**src/rtl/ring_output_arbiter_if.sv**
```systemverilog
// Request/grant bundle between the router input stages and the ring output
// arbiter. The master side owns the phase, buffer status and requests; the
// slave side (the arbiter) returns the one-hot grant and status.
interface ring_output_arbiter_if #(
    parameter int N_REQ = 4,
    parameter int CNT_W = 8
);
    localparam int IDX_W = (N_REQ > 1) ? $clog2(N_REQ) : 1;

    logic              polarity;
    logic              buf_free;
    logic [N_REQ-1:0]  req;
    logic [N_REQ-1:0]  grant;
    logic              grant_valid;
    logic [IDX_W-1:0]  grant_idx;
    logic [N_REQ-1:0]  starved;
    logic [CNT_W-1:0]  grant_count;

    modport master (
        output polarity,
        output buf_free,
        output req,
        input  grant,
        input  grant_valid,
        input  grant_idx,
        input  starved,
        input  grant_count
    );

    modport slave (
        input  polarity,
        input  buf_free,
        input  req,
        output grant,
        output grant_valid,
        output grant_idx,
        output starved,
        output grant_count
    );
endinterface

```
**src/rtl/ring_output_arbiter.sv**
```systemverilog
// Round-robin arbiter for one ring output-channel slot. Separate pointers for
// the even and odd buffer phases keep each phase fair on its own; per-requester
// wait counters escalate a requester once it has waited STARVE_LIMIT cycles.
// The grant is combinational so the ack reaches the requester in-cycle.
module ring_output_arbiter #(
    parameter int N_REQ        = 4,
    parameter int STARVE_LIMIT = 8,
    parameter int CNT_W        = 8
) (
    input  logic                  clk,
    input  logic                  reset,
    ring_output_arbiter_if.slave  bus
);
    localparam int IDX_W = (N_REQ > 1) ? $clog2(N_REQ) : 1;
    localparam logic [CNT_W-1:0] LIMIT   = CNT_W'(STARVE_LIMIT);
    localparam logic [CNT_W-1:0] CNT_MAX = '1;

    // Counter increment that sticks at lim once reached.
    function automatic logic [CNT_W-1:0] sat_inc(input logic [CNT_W-1:0] v,
                                                 input logic [CNT_W-1:0] lim);
        if (v >= lim) begin
            return lim;
        end
        return v + CNT_W'(1);
    endfunction

    // Pointer advance past the winner, wrapping the last requester to 0.
    function automatic logic [IDX_W-1:0] next_ptr(input logic [IDX_W-1:0] idx);
        if (int'(idx) >= N_REQ - 1) begin
            return '0;
        end
        return idx + IDX_W'(1);
    endfunction

    logic [IDX_W-1:0] ptr_even_q, ptr_even_d;
    logic [IDX_W-1:0] ptr_odd_q,  ptr_odd_d;
    logic [CNT_W-1:0] wait_q [N_REQ];
    logic [CNT_W-1:0] wait_d [N_REQ];
    logic [CNT_W-1:0] count_q, count_d;

    logic [N_REQ-1:0] starved_raw;
    logic [N_REQ-1:0] escalate;
    logic [N_REQ-1:0] grant_w;
    logic [IDX_W-1:0] grant_idx_w;
    logic [IDX_W-1:0] active_ptr;
    logic             found;

    // Starvation flags come straight from the registered wait counters.
    always_comb begin
        starved_raw = '0;
        for (int i = 0; i < N_REQ; i++) begin
            starved_raw[i] = (wait_q[i] == LIMIT);
        end
        escalate = starved_raw & bus.req;
    end

    // Winner selection: lowest escalated requester first, else round robin
    // from the pointer of the phase being written this cycle.
    always_comb begin
        grant_w     = '0;
        grant_idx_w = '0;
        found       = 1'b0;
        active_ptr  = bus.polarity ? ptr_odd_q : ptr_even_q;
        if (!reset && bus.buf_free) begin
            if (|escalate) begin
                for (int i = N_REQ - 1; i >= 0; i--) begin
                    if (escalate[IDX_W'(i)]) begin
                        grant_idx_w = IDX_W'(i);
                        found       = 1'b1;
                    end
                end
            end else begin
                for (int k = 0; k < N_REQ; k++) begin
                    if (!found && bus.req[IDX_W'((int'(active_ptr) + k) % N_REQ)]) begin
                        grant_idx_w = IDX_W'((int'(active_ptr) + k) % N_REQ);
                        found       = 1'b1;
                    end
                end
            end
        end
        if (found) begin
            grant_w = N_REQ'(1) << grant_idx_w;
        end
    end

    assign bus.grant       = grant_w;
    assign bus.grant_valid = found;
    assign bus.grant_idx   = grant_idx_w;
    assign bus.starved     = reset ? '0 : starved_raw;
    assign bus.grant_count = count_q;

    // Next-state: only the active phase pointer moves on a grant; wait
    // counters clear on grant or withdrawal and otherwise keep counting,
    // including while the buffer is full.
    always_comb begin
        ptr_even_d = ptr_even_q;
        ptr_odd_d  = ptr_odd_q;
        count_d    = count_q;
        for (int i = 0; i < N_REQ; i++) begin
            wait_d[i] = wait_q[i];
        end
        if (found) begin
            if (bus.polarity) begin
                ptr_odd_d = next_ptr(grant_idx_w);
            end else begin
                ptr_even_d = next_ptr(grant_idx_w);
            end
            count_d = sat_inc(count_q, CNT_MAX);
        end
        for (int i = 0; i < N_REQ; i++) begin
            if (grant_w[i] || !bus.req[i]) begin
                wait_d[i] = '0;
            end else begin
                wait_d[i] = sat_inc(wait_q[i], LIMIT);
            end
        end
    end

    // State registers with synchronous reset; reset suppresses any update.
    always_ff @(posedge clk) begin
        if (reset) begin
            ptr_even_q <= '0;
            ptr_odd_q  <= '0;
            count_q    <= '0;
            for (int i = 0; i < N_REQ; i++) begin
                wait_q[i] <= '0;
            end
        end else begin
            ptr_even_q <= ptr_even_d;
            ptr_odd_q  <= ptr_odd_d;
            count_q    <= count_d;
            for (int i = 0; i < N_REQ; i++) begin
                wait_q[i] <= wait_d[i];
            end
        end
    end
endmodule

```
**src/flat_wrapper.sv**
```systemverilog
// flat-port wrapper written by rule: the top's interface ports become plain ports
module ring_output_arbiter_flat 
#(
    parameter int N_REQ        = 4,
    parameter int STARVE_LIMIT = 8,
    parameter int CNT_W        = 8
)
  (clk, reset, bus_polarity, bus_buf_free, bus_req, bus_grant, bus_grant_valid, bus_grant_idx, bus_starved, bus_grant_count);
  ring_output_arbiter_if #(.N_REQ(N_REQ), .CNT_W(CNT_W)) bus_i ();
  input  logic clk;
  input  logic reset;
  input wire logic [$bits(bus_i.polarity)-1:0] bus_polarity;
  input wire logic [$bits(bus_i.buf_free)-1:0] bus_buf_free;
  input wire logic [$bits(bus_i.req)-1:0] bus_req;
  output wire logic [$bits(bus_i.grant)-1:0] bus_grant;
  output wire logic [$bits(bus_i.grant_valid)-1:0] bus_grant_valid;
  output wire logic [$bits(bus_i.grant_idx)-1:0] bus_grant_idx;
  output wire logic [$bits(bus_i.starved)-1:0] bus_starved;
  output wire logic [$bits(bus_i.grant_count)-1:0] bus_grant_count;
  assign bus_i.polarity = bus_polarity;
  assign bus_i.buf_free = bus_buf_free;
  assign bus_i.req = bus_req;
  assign bus_grant = bus_i.grant;
  assign bus_grant_valid = bus_i.grant_valid;
  assign bus_grant_idx = bus_i.grant_idx;
  assign bus_starved = bus_i.starved;
  assign bus_grant_count = bus_i.grant_count;
  ring_output_arbiter #(.N_REQ(N_REQ), .STARVE_LIMIT(STARVE_LIMIT), .CNT_W(CNT_W)) u_core (.clk(clk), .reset(reset), .bus(bus_i));
endmodule
```
**config.mk**
```make
export PLATFORM = ihp-sg13g2
export DESIGN_NAME = ring_output_arbiter_flat
export DESIGN_NICKNAME = d
export VERILOG_FILES = /design/src/rtl/ring_output_arbiter_if.sv /design/src/rtl/ring_output_arbiter.sv /design/src/flat_wrapper.sv
export SDC_FILE = /design/constraint.sdc
export NUM_CORES = 1
export LEC_CHECK = 0
export BUFFER_PORTS_ARGS = -buffer_cell sg13g2_buf_2
export CORE_MARGIN = 20
export CORE_UTILIZATION = 35
export CTS_CLUSTER_SIZE = 4
export DETAILED_ROUTE_END_ITERATION = 10
export PLACE_DENSITY = 0.6
export SETUP_SLACK_MARGIN = 0.15
export SLEW_MARGIN = 40
export SYNTH_ARGS = -nofsm -noshare
export SYNTH_HDL_FRONTEND = slang
export SYNTH_SLANG_ARGS = --single-unit
```
**constraint.sdc**
```tcl
create_clock -name clk -period 1.7 [get_ports clk]
set_input_delay 0.17 -clock clk [delete_from_list [all_inputs] [get_ports clk]]
set_output_delay 0.17 -clock clk [all_outputs]
set_load 0.02 [all_outputs]
```
# Word level (Yosys, flattened, before mapping)
# Memory sizes are Yosys's and may differ from the RTL's.
# Index checks and enable logic that the tools add are counted.
# classes
n_addsub	9
n_lt_le_gt_ge	10
eq_ne	4
shifts	1
n_mux	76
n_bitwise	6
n_reduce_logical	19
# ops
op	count
$mux W8	18
$mux W1	42
$add A8 B1 Y8 const B	5
$eq A8 B4 Y1 const B	4
$ge A8 B4 Y1 const B	4
$mux W2	10
$lt A2 B4 Y1 const B	4
$bmux W1 S2	4
$ge A8 B8 Y1 const B	1
$logic_not A1 Y1	8
$mux W4	2
$add A2 B1 Y2 const B	2
$add A2 B2 Y2 const B	2
$and A4 B4 Y4	1
$logic_and A1 B1 Y1	4
$logic_or A1 B1 Y1	4
$or A1 B1 Y1	4
$reduce_and A2 Y1	2
$reduce_or A4 Y1	1
$shl A1 B2 Y4 const A	1
$ge A2 B2 Y1 const B	1
$not A1 Y1	1
# totals
register_bits	12
ramBits	32
wordCells	129
mem_count	1
# memory_table
memory	depth	word_bits	read_ports	rd_clocked_by_memory_dff	wr	line	source
u_core.wait_q	4	8	4	0	4	ring_output_arbiter.sv:37	logic [CNT_W-1:0] wait_q [N_REQ];

# Depth between registers and ports, before layout
# Gate-level depths: netlist (run 1).
# logic_depth
word_depth	29
depth_mapped	7
depth_no_buf	6

# Worst setup path after synthesis (run 1)
# No wires, ideal clock.
# synth_timing
path_type	input -> output
start	input bus_polarity
end	output bus_grant[3]
t_arrival_ns	1.161
setup_slack_ns	0.369
cell_stages	6
cell_sequence	mux2_2 > and3_1 > o21ai_1 > nand4_1 > nor2_1 > and2_1
# synth_between
elab_chain_cells	24
word_cells_on_any_way	42
cone_classes	add/sub: 3; shift: 1; mux: 32; reduce/logical: 6
# synth_lines
item	line	source
start, declared	flat_wrapper.sv:12	input wire logic [$bits(bus_i.polarity)-1:0] bus_polarity;
$mux W2 *	ring_output_arbiter.sv:63	active_ptr = bus.polarity ? ptr_odd_q : ptr_even_q;
$bmux W1 S2	ring_output_arbiter.sv:74	if (!found && bus.req[IDX_W'((int'(active_ptr) + k) % N_REQ)]) begin
$mux W1 (implied by the code) (2 in series)	ring_output_arbiter.sv:74	
$mux W1	ring_output_arbiter.sv:74	
$mux W1	ring_output_arbiter.sv:65	if (|escalate) begin
$mux W1	ring_output_arbiter.sv:64	if (!reset && bus.buf_free) begin
$logic_not A1 Y1	ring_output_arbiter.sv:74	
$logic_and A1 B1 Y1	ring_output_arbiter.sv:74	
[8 not listed]	n/a	
$logic_not A1 Y1	ring_output_arbiter.sv:74	
$logic_and A1 B1 Y1	ring_output_arbiter.sv:74	
$mux W2 *	ring_output_arbiter.sv:74	
$mux W2 *	ring_output_arbiter.sv:65	
$mux W2 *	ring_output_arbiter.sv:64	
net bus_grant_idx[1]	flat_wrapper.sv:17	output wire logic [$bits(bus_i.grant_idx)-1:0] bus_grant_idx;
$shl A1 B2 Y4 *	ring_output_arbiter.sv:82	grant_w = N_REQ'(1) << grant_idx_w;
$mux W4 *	ring_output_arbiter.sv:81	if (found) begin
end, declared	flat_wrapper.sv:15	output wire logic [$bits(bus_i.grant)-1:0] bus_grant;
# Mark *: on every way through the listed nets, which the timed path passes. The rest lies on a longest branch. The select of a mux whose other input is x is not followed.

# Worst setup path in the final report (run 1)
# layout_timing
start	register u_core.ptr_odd_q[1]
end	output bus_grant_idx[0]
# layout_between
elab_chain_cells	22
word_cells_on_any_way	37
cone_classes	add/sub: 3; mux: 28; reduce/logical: 6
# layout_lines
item	line	source
start, declared	ring_output_arbiter.sv:36	logic [IDX_W-1:0] ptr_odd_q, ptr_odd_d;
start signal, assigned	ring_output_arbiter.sv:130	ptr_odd_q <= ptr_odd_d;
$mux W2 *	ring_output_arbiter.sv:63	
$bmux W1 S2	ring_output_arbiter.sv:74	
$mux W1 (implied by the code) (2 in series)	ring_output_arbiter.sv:74	
$mux W1	ring_output_arbiter.sv:74	
$mux W1	ring_output_arbiter.sv:65	
$mux W1	ring_output_arbiter.sv:64	
$logic_not A1 Y1	ring_output_arbiter.sv:74	
$logic_and A1 B1 Y1	ring_output_arbiter.sv:74	
[5 not listed]	n/a	
$mux W1	ring_output_arbiter.sv:74	
$mux W1	ring_output_arbiter.sv:65	
$mux W1	ring_output_arbiter.sv:64	
$logic_not A1 Y1	ring_output_arbiter.sv:74	
$logic_and A1 B1 Y1	ring_output_arbiter.sv:74	
$mux W2 *	ring_output_arbiter.sv:74	
$mux W2 *	ring_output_arbiter.sv:65	
$mux W2 *	ring_output_arbiter.sv:64	
end, declared	flat_wrapper.sv:17	
# Mark *: on every way between the ends. The rest lies on a longest branch, timed or not. The select of a mux whose other input is x is not followed.

==> metrics.cfg, run 1 <==
[die]
die_x_um = 145
taps = 0
row_count = 27
fp.coreArea_sq_um = 10700
die-area_sq_um = 21100
initial_core_util_pct = 36.2
die_h_um = 145
top_level_ports = 27

[clocking]
clockRootBuffer = buf_4
cts_tree = built
numCtsBuffers = 9
clkSinkCount = 44
clock_latency_ns = 0.23
htree_levels = 3
path_clk_slew_ns = 0.04
clk_path_buf_depth = 2

[global_route]
grt_pass1_vias = 1706
antenna_found_initial = 0
grt_max_degree = 9
grt_remaining_overflow = 0
grt_use_total_pct = 4.35
grt_pass1_wl_um = 10200

[detailed_routing]
routed_wl_um = 6630
via_count = 1833
top_layer = Metal4
drt_iter0_drc = 100
drt_first_pass_iters = 4
wirelength_metal2_um = 3530
routed-wl-metal4_um = 309
routed_via_density = 5.42
drcViolationCount = 0
dr_wl_metal3_um = 2800
antenna_left = 0
wl_per_cell_um = 19.6

[place]
place_congestion = 0.488
dpl.hpwl_um = 4930
place_inst = 300
dpl_cell_area_sq_um = 4540
io_buffers = 26

[sta]
skew_ns = 0.00590
clock.fmax_mhz = 645
rsz0062_at_grt = yes
timing.final.crit_share_pct = 91.2
fanout_violations = 0
finalHoldViolations = 0
period_minus_slack_ns = 1.55
slew_headroom_pct = 90.5
worstMarginPinSlew_ns = 0.237
final_max_slew_viol_count = 0
fin_setup_tns_ns = 0
finalSetupViolCount = 0

[logic_synthesis]
ys_ff_latch = 44
ys_warn_count = 1
synth_cells = 212
synth_cell_types = 28
ys_seq_area_share_pct = 55.5
synth.avg_cell_area_sq_um = 18.3
synth_ff_type = dfrbpq_1
synth_area_sq_um = 3880

[layout]
final_cell_mix = tiehi (44), dfrbpq_1 (41), buf_2 (29), buf_1 (26)
fin_cells = 338
final_layout_size_suffix_gt1_share_pct = 19.2
post-route-util_pct = 46.9
regArea_sq_um = 2160
final_common_cell = tiehi
multi_input_area_sq_um = 1680
fin_nets = 344
stdcell_area_sq_um = 5030
area_growth_pct = 29.5
fill_cells = 659
diodes = 0

[setup_path]
cp.arrival_ns = 1.38
crit_required_ns = 1.53
worst-path-max-fanout = 6
startpoint_type = flop
critical_path_class = flop to output port
r2r_slack_ns = 0.18
crit_path_end_kind = output port

[run_status]
status = complete, no violations

[power]
powerDensity_nw_per_um2 = 403
power.leakage_nw = 372
peakVddDrop_v = 0.00475

[hold_path]
min_path_type = input port to flop

[run]
drv_cap = 0

## stage by stage
| stage | setup WS (ns) | hold WS [ns] | power (mW) |
|---|---|---|---|
| floorplan | 0.369 | 0.251 | 1.54 |
| global placement | 0.161 | 0.299 | 1.58 |
| detailed placement | 0.180 | 0.298 | 1.58 |
| CTS | 0.149 | 0.117 | 2.02 |
| global route | 0.0208 | 0.114 | 2.09 |
| finish | 0.150 | 0.125 | 2.02 |
## critical path, stage by stage (launching register included)
cell and delay [ns]:
dfrbpq_2 0.19, mux2_2 0.16, nor2b_1 0.09, a22oi_1 0.12
nand3_1 0.21, buf_2 0.14, a21oi_1 0.11, buf_2 0.14
## repair_timing
action                     in CTS  in global routing
gates cloned                    0                  0
setup endpoints to repair       7                 11
setup buffers                  10                 15
resized for setup               6                 18
pin swaps                       7                 17
hold buffers                    0                  0
## worst paths after layout
path | from | end | cells after the start
setup / recovery | u_core.ptr_odd_q[1]$_SDFFE_PP0P_ | bus_grant_idx[0] | 7
hold / removal | bus_buf_free | u_core.wait_q[1][3]$_SDFF_PP0_ | 2
setup reg to reg | u_core.ptr_odd_q[1]$_SDFFE_PP0P_ | u_core.wait_q[2][2]$_SDFF_PP0_ | 11
hold reg to reg | u_core.wait_q[3][0]$_SDFF_PP0_ | u_core.wait_q[3][0]$_SDFF_PP0_ | 1
## synth_stat cells, types with 3 or more instances
master / n / area share, %
nand4_1: 7 / 2.0
nor4_1: 7 / 2.0
nor2_1: 14 / 2.6
nand2_1: 12 / 2.2
nand3_1: 10 / 2.3
and4_1: 12 / 4.5
inv_1: 12 / 1.7
a21oi_1: 15 / 3.5
nand2b_1: 3 / 0.70
and2_1: 13 / 3.0
nor2b_1: 10 / 2.3
o21ai_1: 8 / 1.9
and3_1: 5 / 1.6
nor3_1: 10 / 2.3
nor4_2: 4 / 2.2
a221oi_1: 5 / 1.9
xnor2_1: 7 / 2.6
dfrbpq_1: 44 / 56
## state kept, by name (all words and copies together), names as in the netlist
name	count
u_core.ptr_odd_q	2
u_core.ptr_even_q	2
u_core.bus.grant_count	8
u_core.wait_q	32
## kinds of logic after synthesis
logic type / count (synthesis) / share of synthesized area [%]
compound gates: 29 / 7.53
other cells: 2 / 0.374
xor+xnor: 9 / 3.37
buf+inv: 16 / 3.04
mux: 4 / 1.96
flops: 44 / 55.5
simple gates: 108 / 28.2
## power by group
| part | switching (mW) | internal [mW] |
|---|---|---|
| clock | 0.223 | 0.201 |
| sequential | 0.0124 | 1.42 |
| combinational | 0.0954 | 0.0677 |
| total | 0.331 | 1.69 |
## area by class of cell
type | count | share of cell area, %
clock inverter | 4 | 0.433
tie | 60 | 8.66
timing repair buffer | 59 | 10.7
clock buffer | 9 | 2.60
multi-input combinational | 150 | 33.3
sequential | 44 | 43.0
inverter | 12 | 1.30
## per-layer routing
metal	GRT usage, %	up-vias
Metal1	-	990
Metal2	11.3	782
Metal3	6.70	61
Metal4	0	0
Metal5	0	-
(Power assumes the default switching activity.)
==> run 2, diff against run 1 <==
Settings changed: REMOVE_ABC_BUFFERS from default to 1.
==> run 2 against run 1 <==
Sequential cell count is the same. Clock skew is 0.0023 ns lower. Critical path depth unchanged. Die area stayed put. First-iteration DRC count down 9.0%. Worst hold slack worse by 0.018 ns. Global-route usage decreased by 0.15 points. Clock-buffer cell count unchanged. Clock power about the same.
==> metrics.cfg, run 2 (synthesis results as in run 1) <==
[sta]
fanout_violations = 0  ; unchanged
finalSetupViolCount = 0  ; unchanged
rsz0062_at_grt = yes  ; unchanged
finalHoldViolations = 0  ; unchanged
period_minus_slack_ns = 1.61  ; was 1.55 ns
timing.final.crit_share_pct = 94.4  ; was 91.2%
clock.fmax_mhz = 623  ; was 645 MHz
fin_setup_tns_ns = 0  ; unchanged
worstMarginPinSlew_ns = 0.266  ; was 0.237 ns
slew_headroom_pct = 89.4  ; was 90.5%
final_max_slew_viol_count = 0  ; unchanged
skew_ns = 0.00356  ; was 0.00590 ns

[setup_path]
rr_worst_depth = 7  ; was 11
crit_slowest_cell = nand4_1  ; was nand3_1
slowest_delay_ns = 0.23  ; was 0.21 ns
reg2reg_from = u_core.ptr_even_q[1]$_SDFFE_PP0P_  ; was u_core.ptr_odd_q[1]$_SDFFE_PP0P_
startpoint_type = flop  ; unchanged
crit_path_end = bus_grant[3]  ; was bus_grant_idx[0]
worstReg2RegEnd = u_core.wait_q[2][3]$_SDFF_PP0_  ; was u_core.wait_q[2][2]$_SDFF_PP0_
crit_path_end_kind = output port  ; unchanged
crit_required_ns = 1.53  ; about the same
critical_path.startpoint = u_core.ptr_even_q[1]$_SDFFE_PP0P_  ; was u_core.ptr_odd_q[1]$_SDFFE_PP0P_
cp_num_buf_inv = 1  ; was 2
worst-path-max-fanout = 6  ; unchanged
critical_path_class = flop to output port  ; unchanged
cp_top_family = simple AND/OR/NAND/NOR gates  ; unchanged
cp.depth = 7  ; unchanged
cp.arrival_ns = 1.44  ; was 1.38 ns
path_cells = mux2_2, and3_1, o21ai_1, nand4_1, nor2_1, and2_1, buf_2  ; was mux2_2, nor2b_1, a22oi_1, nand3_1, buf_2, a21oi_1, buf_2
r2r_slack_ns = 0.24  ; was 0.18 ns

[global_route]
grt_use_total_pct = 4.20  ; was 4.35%
grt_max_degree = 9  ; unchanged
antenna_found_initial = 0  ; unchanged
grt_pass1_vias = 1707  ; was 1706
grt_pass1_wl_um = 9990  ; was 10200 um
grt_remaining_overflow = 0  ; unchanged

[detailed_routing]
wl_per_cell_um = 19.8  ; was 19.6 um
wirelength_metal2_um = 3470  ; was 3530 um
routed_via_density = 5.40  ; was 5.42
dr_wl_metal3_um = 2760  ; was 2800 um
drt_iter0_drc = 91  ; was 100
via_count = 1771  ; was 1833
drcViolationCount = 0  ; unchanged
drt_first_pass_iters = 4  ; unchanged
antenna_left = 0  ; unchanged
routed_wl_um = 6490  ; was 6630 um
routed-wl-metal4_um = 257  ; was 309 um

[layout]
fin_nets = 334  ; was 344
diodes = 0  ; unchanged
largest_reg_flops = 32  ; unchanged
fill_cells = 662  ; was 659
area_growth_pct = 25.5  ; was 29.5%
final_cell_mix = dfrbpq_1 (44), tiehi (44), buf_2 (26), buf_1 (20)  ; was tiehi (44), dfrbpq_1 (41), buf_2 (29), buf_1 (26)
largest_register = u_core.wait_q  ; unchanged
final_layout_size_suffix_gt1_share_pct = 15.2  ; was 19.2%

[place]
io_buffers = 26  ; unchanged
dpl.hpwl_um = 4840  ; was 4930 um
place_congestion = 0.498  ; was 0.488

[clocking]
clkSinkCount = 44  ; unchanged
clock_latency_ns = 0.23  ; about the same
htree_levels = 3  ; unchanged
path_clk_slew_ns = 0.05  ; was 0.04 ns
clockRootBuffer = buf_4  ; unchanged
holdBufCountCts = 0  ; unchanged
numCtsBuffers = 9  ; unchanged
clk_path_buf_depth = 2  ; unchanged
cts_tree = built  ; unchanged

[die]
die_h_um = 145  ; unchanged
taps = 0  ; unchanged
row_count = 27  ; unchanged
die-area_sq_um = 21100  ; unchanged
fp.coreArea_sq_um = 10700  ; unchanged
die_x_um = 145  ; unchanged
initial_core_util_pct = 36.2  ; unchanged
top_level_ports = 27  ; unchanged

[power]
switching_share_pct = 16.4  ; about the same
peakVddDrop_v = 0.00423  ; was 0.00475 V
power.leakage_nw = 382  ; was 372 nW
power.share.clock_pct = 21.3  ; was 21.0%
seqPwrFrac_pct = 71.3  ; was 70.9%
p_int_mw = 1.68  ; was 1.69 mW
switchingPower_uw = 330  ; was 331 uW
power_mw = 2.01  ; was 2.02 mW
powerDensity_nw_per_um2 = 413  ; was 403 nW/um^2
combPwrFrac_pct = 7.4  ; was 8.1%

[hold_path]
min_path_type = input port to flop  ; unchanged

[run]
drv_cap = 0  ; unchanged

[run_status]
status = complete, no violations  ; unchanged

==> run 2: cell types whose count changed in the layout (fill, tap and decap cells not counted), sizes merged <==
cell | before | now
buf | 68 | 58
==> run 2: layer usage <==
metal	vias to the layer above	global-route usage (%)	share of wire (%)
Metal2	757	10.9	54
Metal4	0	0	4.0
Metal1	969	-	-
Metal3	45	6.47	42
Metal5	-	0	0
==> run 2: timing repair <==
action,CTS,global route
gates resized for setup,4,5
pin swaps,7,5
setup buffers,10,5
endpoints found under the setup margin,4,7
==> run 2: cell type report <==
type	count	area (sq um)	area share, %
inverter	12	65.3	1.34
sequential	44	2160	44.2
timing repair buffer	49	443	9.09
clock buffer	9	131	2.68
multi-input combinational	150	1620	33.3
tie	60	435	8.94
clock inverter	4	21.8	0.447
==> run 2: per-stage QoR <==
step / setup slack (ns) / std cells / area [sq um] / hold WS, ns / utilization [%]
after global routing: 0.0315 / 328 / 4870 / 0.0985 / 45.4
after CTS: 0.143 / 323 / 4790 / 0.103 / 44.7
after floorplan: 0.369 / 266 / 4250 / 0.223 / -
after global placement: 0.238 / 300 / 4540 / 0.297 / 42.3
final: 0.0945 / 328 / 4870 / 0.108 / 45.4
after detailed placement: 0.225 / 300 / 4540 / 0.297 / 42.3
==> run 2: worst min path at each step <==
stage	startpoint	to	slack, ns	depth (start not counted)
after floorplan	reset	u_core.bus.grant_count[7]$_SDFFE_PP0P_	0.22	1
after global placement	u_core.wait_q[2][0]$_SDFF_PP0_	u_core.wait_q[2][0]$_SDFF_PP0_	0.30	1
after detailed placement	u_core.wait_q[2][0]$_SDFF_PP0_	u_core.wait_q[2][0]$_SDFF_PP0_	0.30	1
after CTS	reset	u_core.bus.grant_count[7]$_SDFFE_PP0P_	0.10	2
after global routing	reset	u_core.bus.grant_count[7]$_SDFFE_PP0P_	0.1	2
final	reset	u_core.bus.grant_count[7]$_SDFFE_PP0P_	0.11	2
==> run 2: power groups by stage <==
stage	registers [mW]	clock network, mW	logic [mW]
6_report	1.44	0.428	0.150
2_1_floorplan	1.45	0	0.0831
5_1_grt	1.43	0.485	0.165
4_1_cts	1.43	0.452	0.136
3_3_place_gp	1.45	0	0.127
3_5_place_dp	1.45	0	0.128
==> run 3, diff against run 2 <==
Settings changed: ABC_AREA from default to 1.
==> run 3 against run 2 <==
Area after synthesis increased by 6.8%. Synthesized cell count increased by 34%. Global-route usage increased by 0.36 points. Via count increased by 12%. Cell count increased by 26%. Sequential cell count unchanged. Worst setup slack got worse by 0.031 ns. Largest cell class unchanged.
==> metrics.cfg, run 3 <==
[logic_synthesis]
synth_area_leaders = dfrbpq_1 (52%), nand2_1 (10%), nor2_1 (7.5%)  ; was dfrbpq_1 (56%), and4_1 (4.5%), a21oi_1 (3.5%)
synth.avg_cell_area_sq_um = 14.5  ; was 18.3 sq um
synth_cell_types = 27  ; was 28
synth_area_sq_um = 4140  ; was 3880 sq um
synth.most_common_cell = nand2_1  ; was dfrbpq_1
synthTopCellsByCount = nand2_1 (57), dfrbpq_1 (44), nor2_1 (43), inv_1 (31), nand3_1 (21)  ; was dfrbpq_1 (44), a21oi_1 (15), nor2_1 (14), and2_1 (13)
ys_seq_area_share_pct = 52.0  ; was 55.5%
synth_cells = 285  ; was 212
synth_ff_type = dfrbpq_1  ; unchanged
ys_ff_latch = 44  ; unchanged
synth.largest_area_cell = dfrbpq_1  ; unchanged
synth.top_cell.area_share_pct = 52.0  ; was 55.5%
ys_warn_count = 1  ; unchanged

[power]
powerDensity_nw_per_um2 = 384  ; was 413 nW/um^2
peakVddDrop_v = 0.00470  ; was 0.00423 V
power.leakage_nw = 396  ; was 382 nW

[sta]
fanout_violations = 0  ; unchanged
period_minus_slack_ns = 1.64  ; was 1.61 ns
fin_setup_tns_ns = 0  ; unchanged
finalHoldViolations = 0  ; unchanged
rsz0062_at_grt = yes  ; unchanged
final_max_slew_viol_count = 0  ; unchanged
clock.fmax_mhz = 611  ; was 623 MHz
slew_headroom_pct = 92.3  ; was 89.4%
timing.final.crit_share_pct = 96.2  ; was 94.4%
worstMarginPinSlew_ns = 0.194  ; was 0.266 ns
finalSetupViolCount = 0  ; unchanged
skew_ns = 0.00396  ; was 0.00356 ns
fin_ws_ns = 0.0639  ; was 0.0945 ns

[clocking]
clk_path_buf_depth = 2  ; unchanged
clock_latency_ns = 0.22  ; was 0.23 ns
holdBufCountCts = 0  ; unchanged
path_clk_slew_ns = 0.04  ; was 0.05 ns
htree_levels = 3  ; unchanged
clockRootBuffer = buf_4  ; unchanged
numCtsBuffers = 9  ; unchanged
clkSinkCount = 44  ; unchanged
cts_tree = built  ; unchanged

[place]
dpl.hpwl_um = 5380  ; was 4840 um
io_buffers = 26  ; unchanged
dp_slack_ns = 0.102  ; was 0.225 ns
place_inst = 374  ; was 300
dpl_cell_area_sq_um = 4850  ; was 4540 sq um
place_congestion = 0.468  ; was 0.498

[die]
fp.coreArea_sq_um = 11500  ; was 10700 sq um
top_level_ports = 27  ; unchanged
initial_core_util_pct = 36.1  ; was 36.2%
row_count = 28  ; was 27
die_h_um = 149  ; was 145 um
taps = 0  ; unchanged
die_x_um = 149  ; was 145 um
die-area_sq_um = 22100  ; was 21100 sq um

[layout]
stdcell_area_sq_um = 5520  ; was 4870 sq um
diodes = 0  ; unchanged
largest_reg_flops = 32  ; unchanged
largest_register = u_core.wait_q  ; unchanged
fin_cells = 413  ; was 328
fin_nets = 419  ; was 334
final_cell_mix = tiehi (44), nand2_1 (43), dfrbpq_1 (42), nor2_1 (34), inv_1 (31)  ; was dfrbpq_1 (44), tiehi (44), buf_2 (26), buf_1 (20)
final_layout_size_suffix_gt1_share_pct = 26.2  ; was 15.2%
post-route-util_pct = 48.1  ; was 45.4%
area_growth_pct = 33.2  ; was 25.5%
final_common_cell = tiehi

[setup_path]
critical_path_class = flop to output port  ; unchanged
cpMostUsedCell = nand2_2
r2r_slack_ns = 0.14  ; was 0.24 ns
worstReg2RegEnd = u_core.ptr_even_q[1]$_SDFFE_PP0P_  ; was u_core.wait_q[2][3]$_SDFF_PP0_
crit_path_end_kind = output port  ; unchanged
crit_slowest_cell = dfrbpq_2  ; was nand4_1
cp_num_buf_inv = 3  ; was 1
path_cells = nand2_2, nand2_2, buf_8, nand2_2, nand2_2, nand2_2, nand3_1, a21oi_2, nand2_1, nand2_2, nand3_1, inv_2, buf_8  ; was mux2_2, and3_1, o21ai_1, nand4_1, nor2_1, and2_1, buf_2
cp_top_family = simple AND/OR/NAND/NOR gates  ; unchanged
rr_worst_depth = 16  ; was 7
slowest_delay_ns = 0.20  ; was 0.23 ns
cp.depth = 13  ; was 7
critical_path.startpoint = u_core.ptr_even_q[0]$_SDFFE_PP0P_  ; was u_core.ptr_even_q[1]$_SDFFE_PP0P_
crit_required_ns = 1.53  ; about the same
startpoint_type = flop  ; unchanged
crit_path_end = bus_grant[1]  ; was bus_grant[3]
cp.arrival_ns = 1.47  ; was 1.44 ns
worst-path-max-fanout = 8  ; was 6
reg2reg_from = u_core.ptr_even_q[0]$_SDFFE_PP0P_  ; was u_core.ptr_even_q[1]$_SDFFE_PP0P_

[global_route]
grt_pass1_vias = 1972  ; was 1707
grt_pass1_wl_um = 11200  ; was 9990 um
grt_use_total_pct = 4.57  ; was 4.20%
grt_remaining_overflow = 0  ; unchanged
grt_max_degree = 9  ; unchanged
antenna_found_initial = 0  ; unchanged

[detailed_routing]
drt_first_pass_iters = 4  ; unchanged
top_layer = Metal4  ; unchanged
wl_per_cell_um = 17.4  ; was 19.8 um
dr_wl_metal3_um = 2890  ; was 2760 um
routed_wl_um = 7200  ; was 6490 um
antenna_left = 0  ; unchanged
drt_iter0_drc = 54  ; was 91
routed_via_density = 4.81  ; was 5.40
via_count = 1985  ; was 1771
routed-wl-metal4_um = 259  ; was 257 um
wirelength_metal2_um = 4050  ; was 3470 um
drcViolationCount = 0  ; unchanged

[run_status]
status = complete, no violations  ; unchanged

[hold_path]
min_path_type = input port to flop  ; unchanged

[run]
drv_cap = 0  ; unchanged

run 3: cell count changes in the layout (fill, tap and decap cells not counted), moves of 7 or more:
cell / change
inv_1: +15
nand2_1: +31
nand3_1: +11
nor2_1: +20
buf_8: +7
nand2_2: +27
nor2_2: +13
and2_1: -12
and4_1: -11
run 3: area by class of cell:
type                            instances  area [sq um]
Clock buffer                            9           131
Timing Repair Buffer                   59           664
Inverter                               34           212
Multi-Input combinational cell        203          1900
Fill cell                             706          5960
Clock inverter                          4          21.8
Sequential cell                        44          2160
Tie cell                               60           435
run 3: how the worst min path moves through the flow:
stage	slack, ns	to	start	cells past startpoint
finish	0.14	u_core.wait_q[2][3]$_SDFF_PP0_	reset	2
global route	0.13	u_core.wait_q[2][2]$_SDFF_PP0_	reset	2
CTS	0.13	u_core.wait_q[2][2]$_SDFF_PP0_	reset	2
detailed placement	0.26	u_core.wait_q[0][0]$_SDFF_PP0_	u_core.wait_q[0][0]$_SDFF_PP0_	1
global placement	0.26	u_core.wait_q[2][0]$_SDFF_PP0_	u_core.wait_q[2][0]$_SDFF_PP0_	1
floorplan	0.22	u_core.bus.grant_count[1]$_SDFFE_PP0P_	reset	1
run 3: cell families (layout without fill, tap and decap cells):
| logic type | after synthesis | in the layout | share of synthesized area [%] |
|---|---|---|---|
| AO/OA/AOI/OAI | 27 | 27 | 6.17 |
| XOR/XNOR | 6 | 6 | 2.10 |
| buffers and inverters | 36 | 106 | 5.12 |
| flip-flops | 44 | 44 | 52.0 |
| other | 2 | 60 | 0.350 |
| AND/OR/NAND/NOR | 170 | 170 | 34.2 |
run 3: metal layers:
metal   track usage, %  vias to the layer above
Metal5               0                        -
Metal4           0.127                        0
Metal3            6.75                       36
Metal2            12.1                      817
Metal1               -                     1132
run 3: power by group:
group / switching [mW] / total, mW / internal, mW
registers: 0.00971 / 1.43 / 1.42
clock network: 0.220 / 0.422 / 0.201
logic: 0.153 / 0.264 / 0.112
run 3: worst register-to-register path, stage by stage (launching register included):
cell      delay, ns
dfrbpq_2       0.20
nand2_2        0.05
nand2_2        0.07
buf_8          0.10
nand2_2        0.04
nand2_2        0.08
nand2_2        0.06
buf_1          0.07
nand3_1        0.10
nor2b_2        0.12
nor3_2         0.11
buf_2          0.13
buf_2          0.09
nand2_2        0.08
nand2_2        0.05
nor2b_1        0.04
nor2b_1        0.04
run 3: stage by stage:
| step | power, mW | hold slack, ns |
|---|---|---|
| floorplan | 1.57 | 0.223 |
| global placement | 1.63 | 0.258 |
| detailed placement | 1.63 | 0.261 |
| finish | 2.12 | 0.141 |
| CTS | 2.10 | 0.132 |
| global route | 2.21 | 0.131 |
run 3: timing repair:
action,in CTS,in global routing
endpoints found under the setup margin,6,30
endpoints found under the hold margin,0,0
cloned,0,0
resized for setup,27,34
setup buffers,21,5
pin swaps,13,15
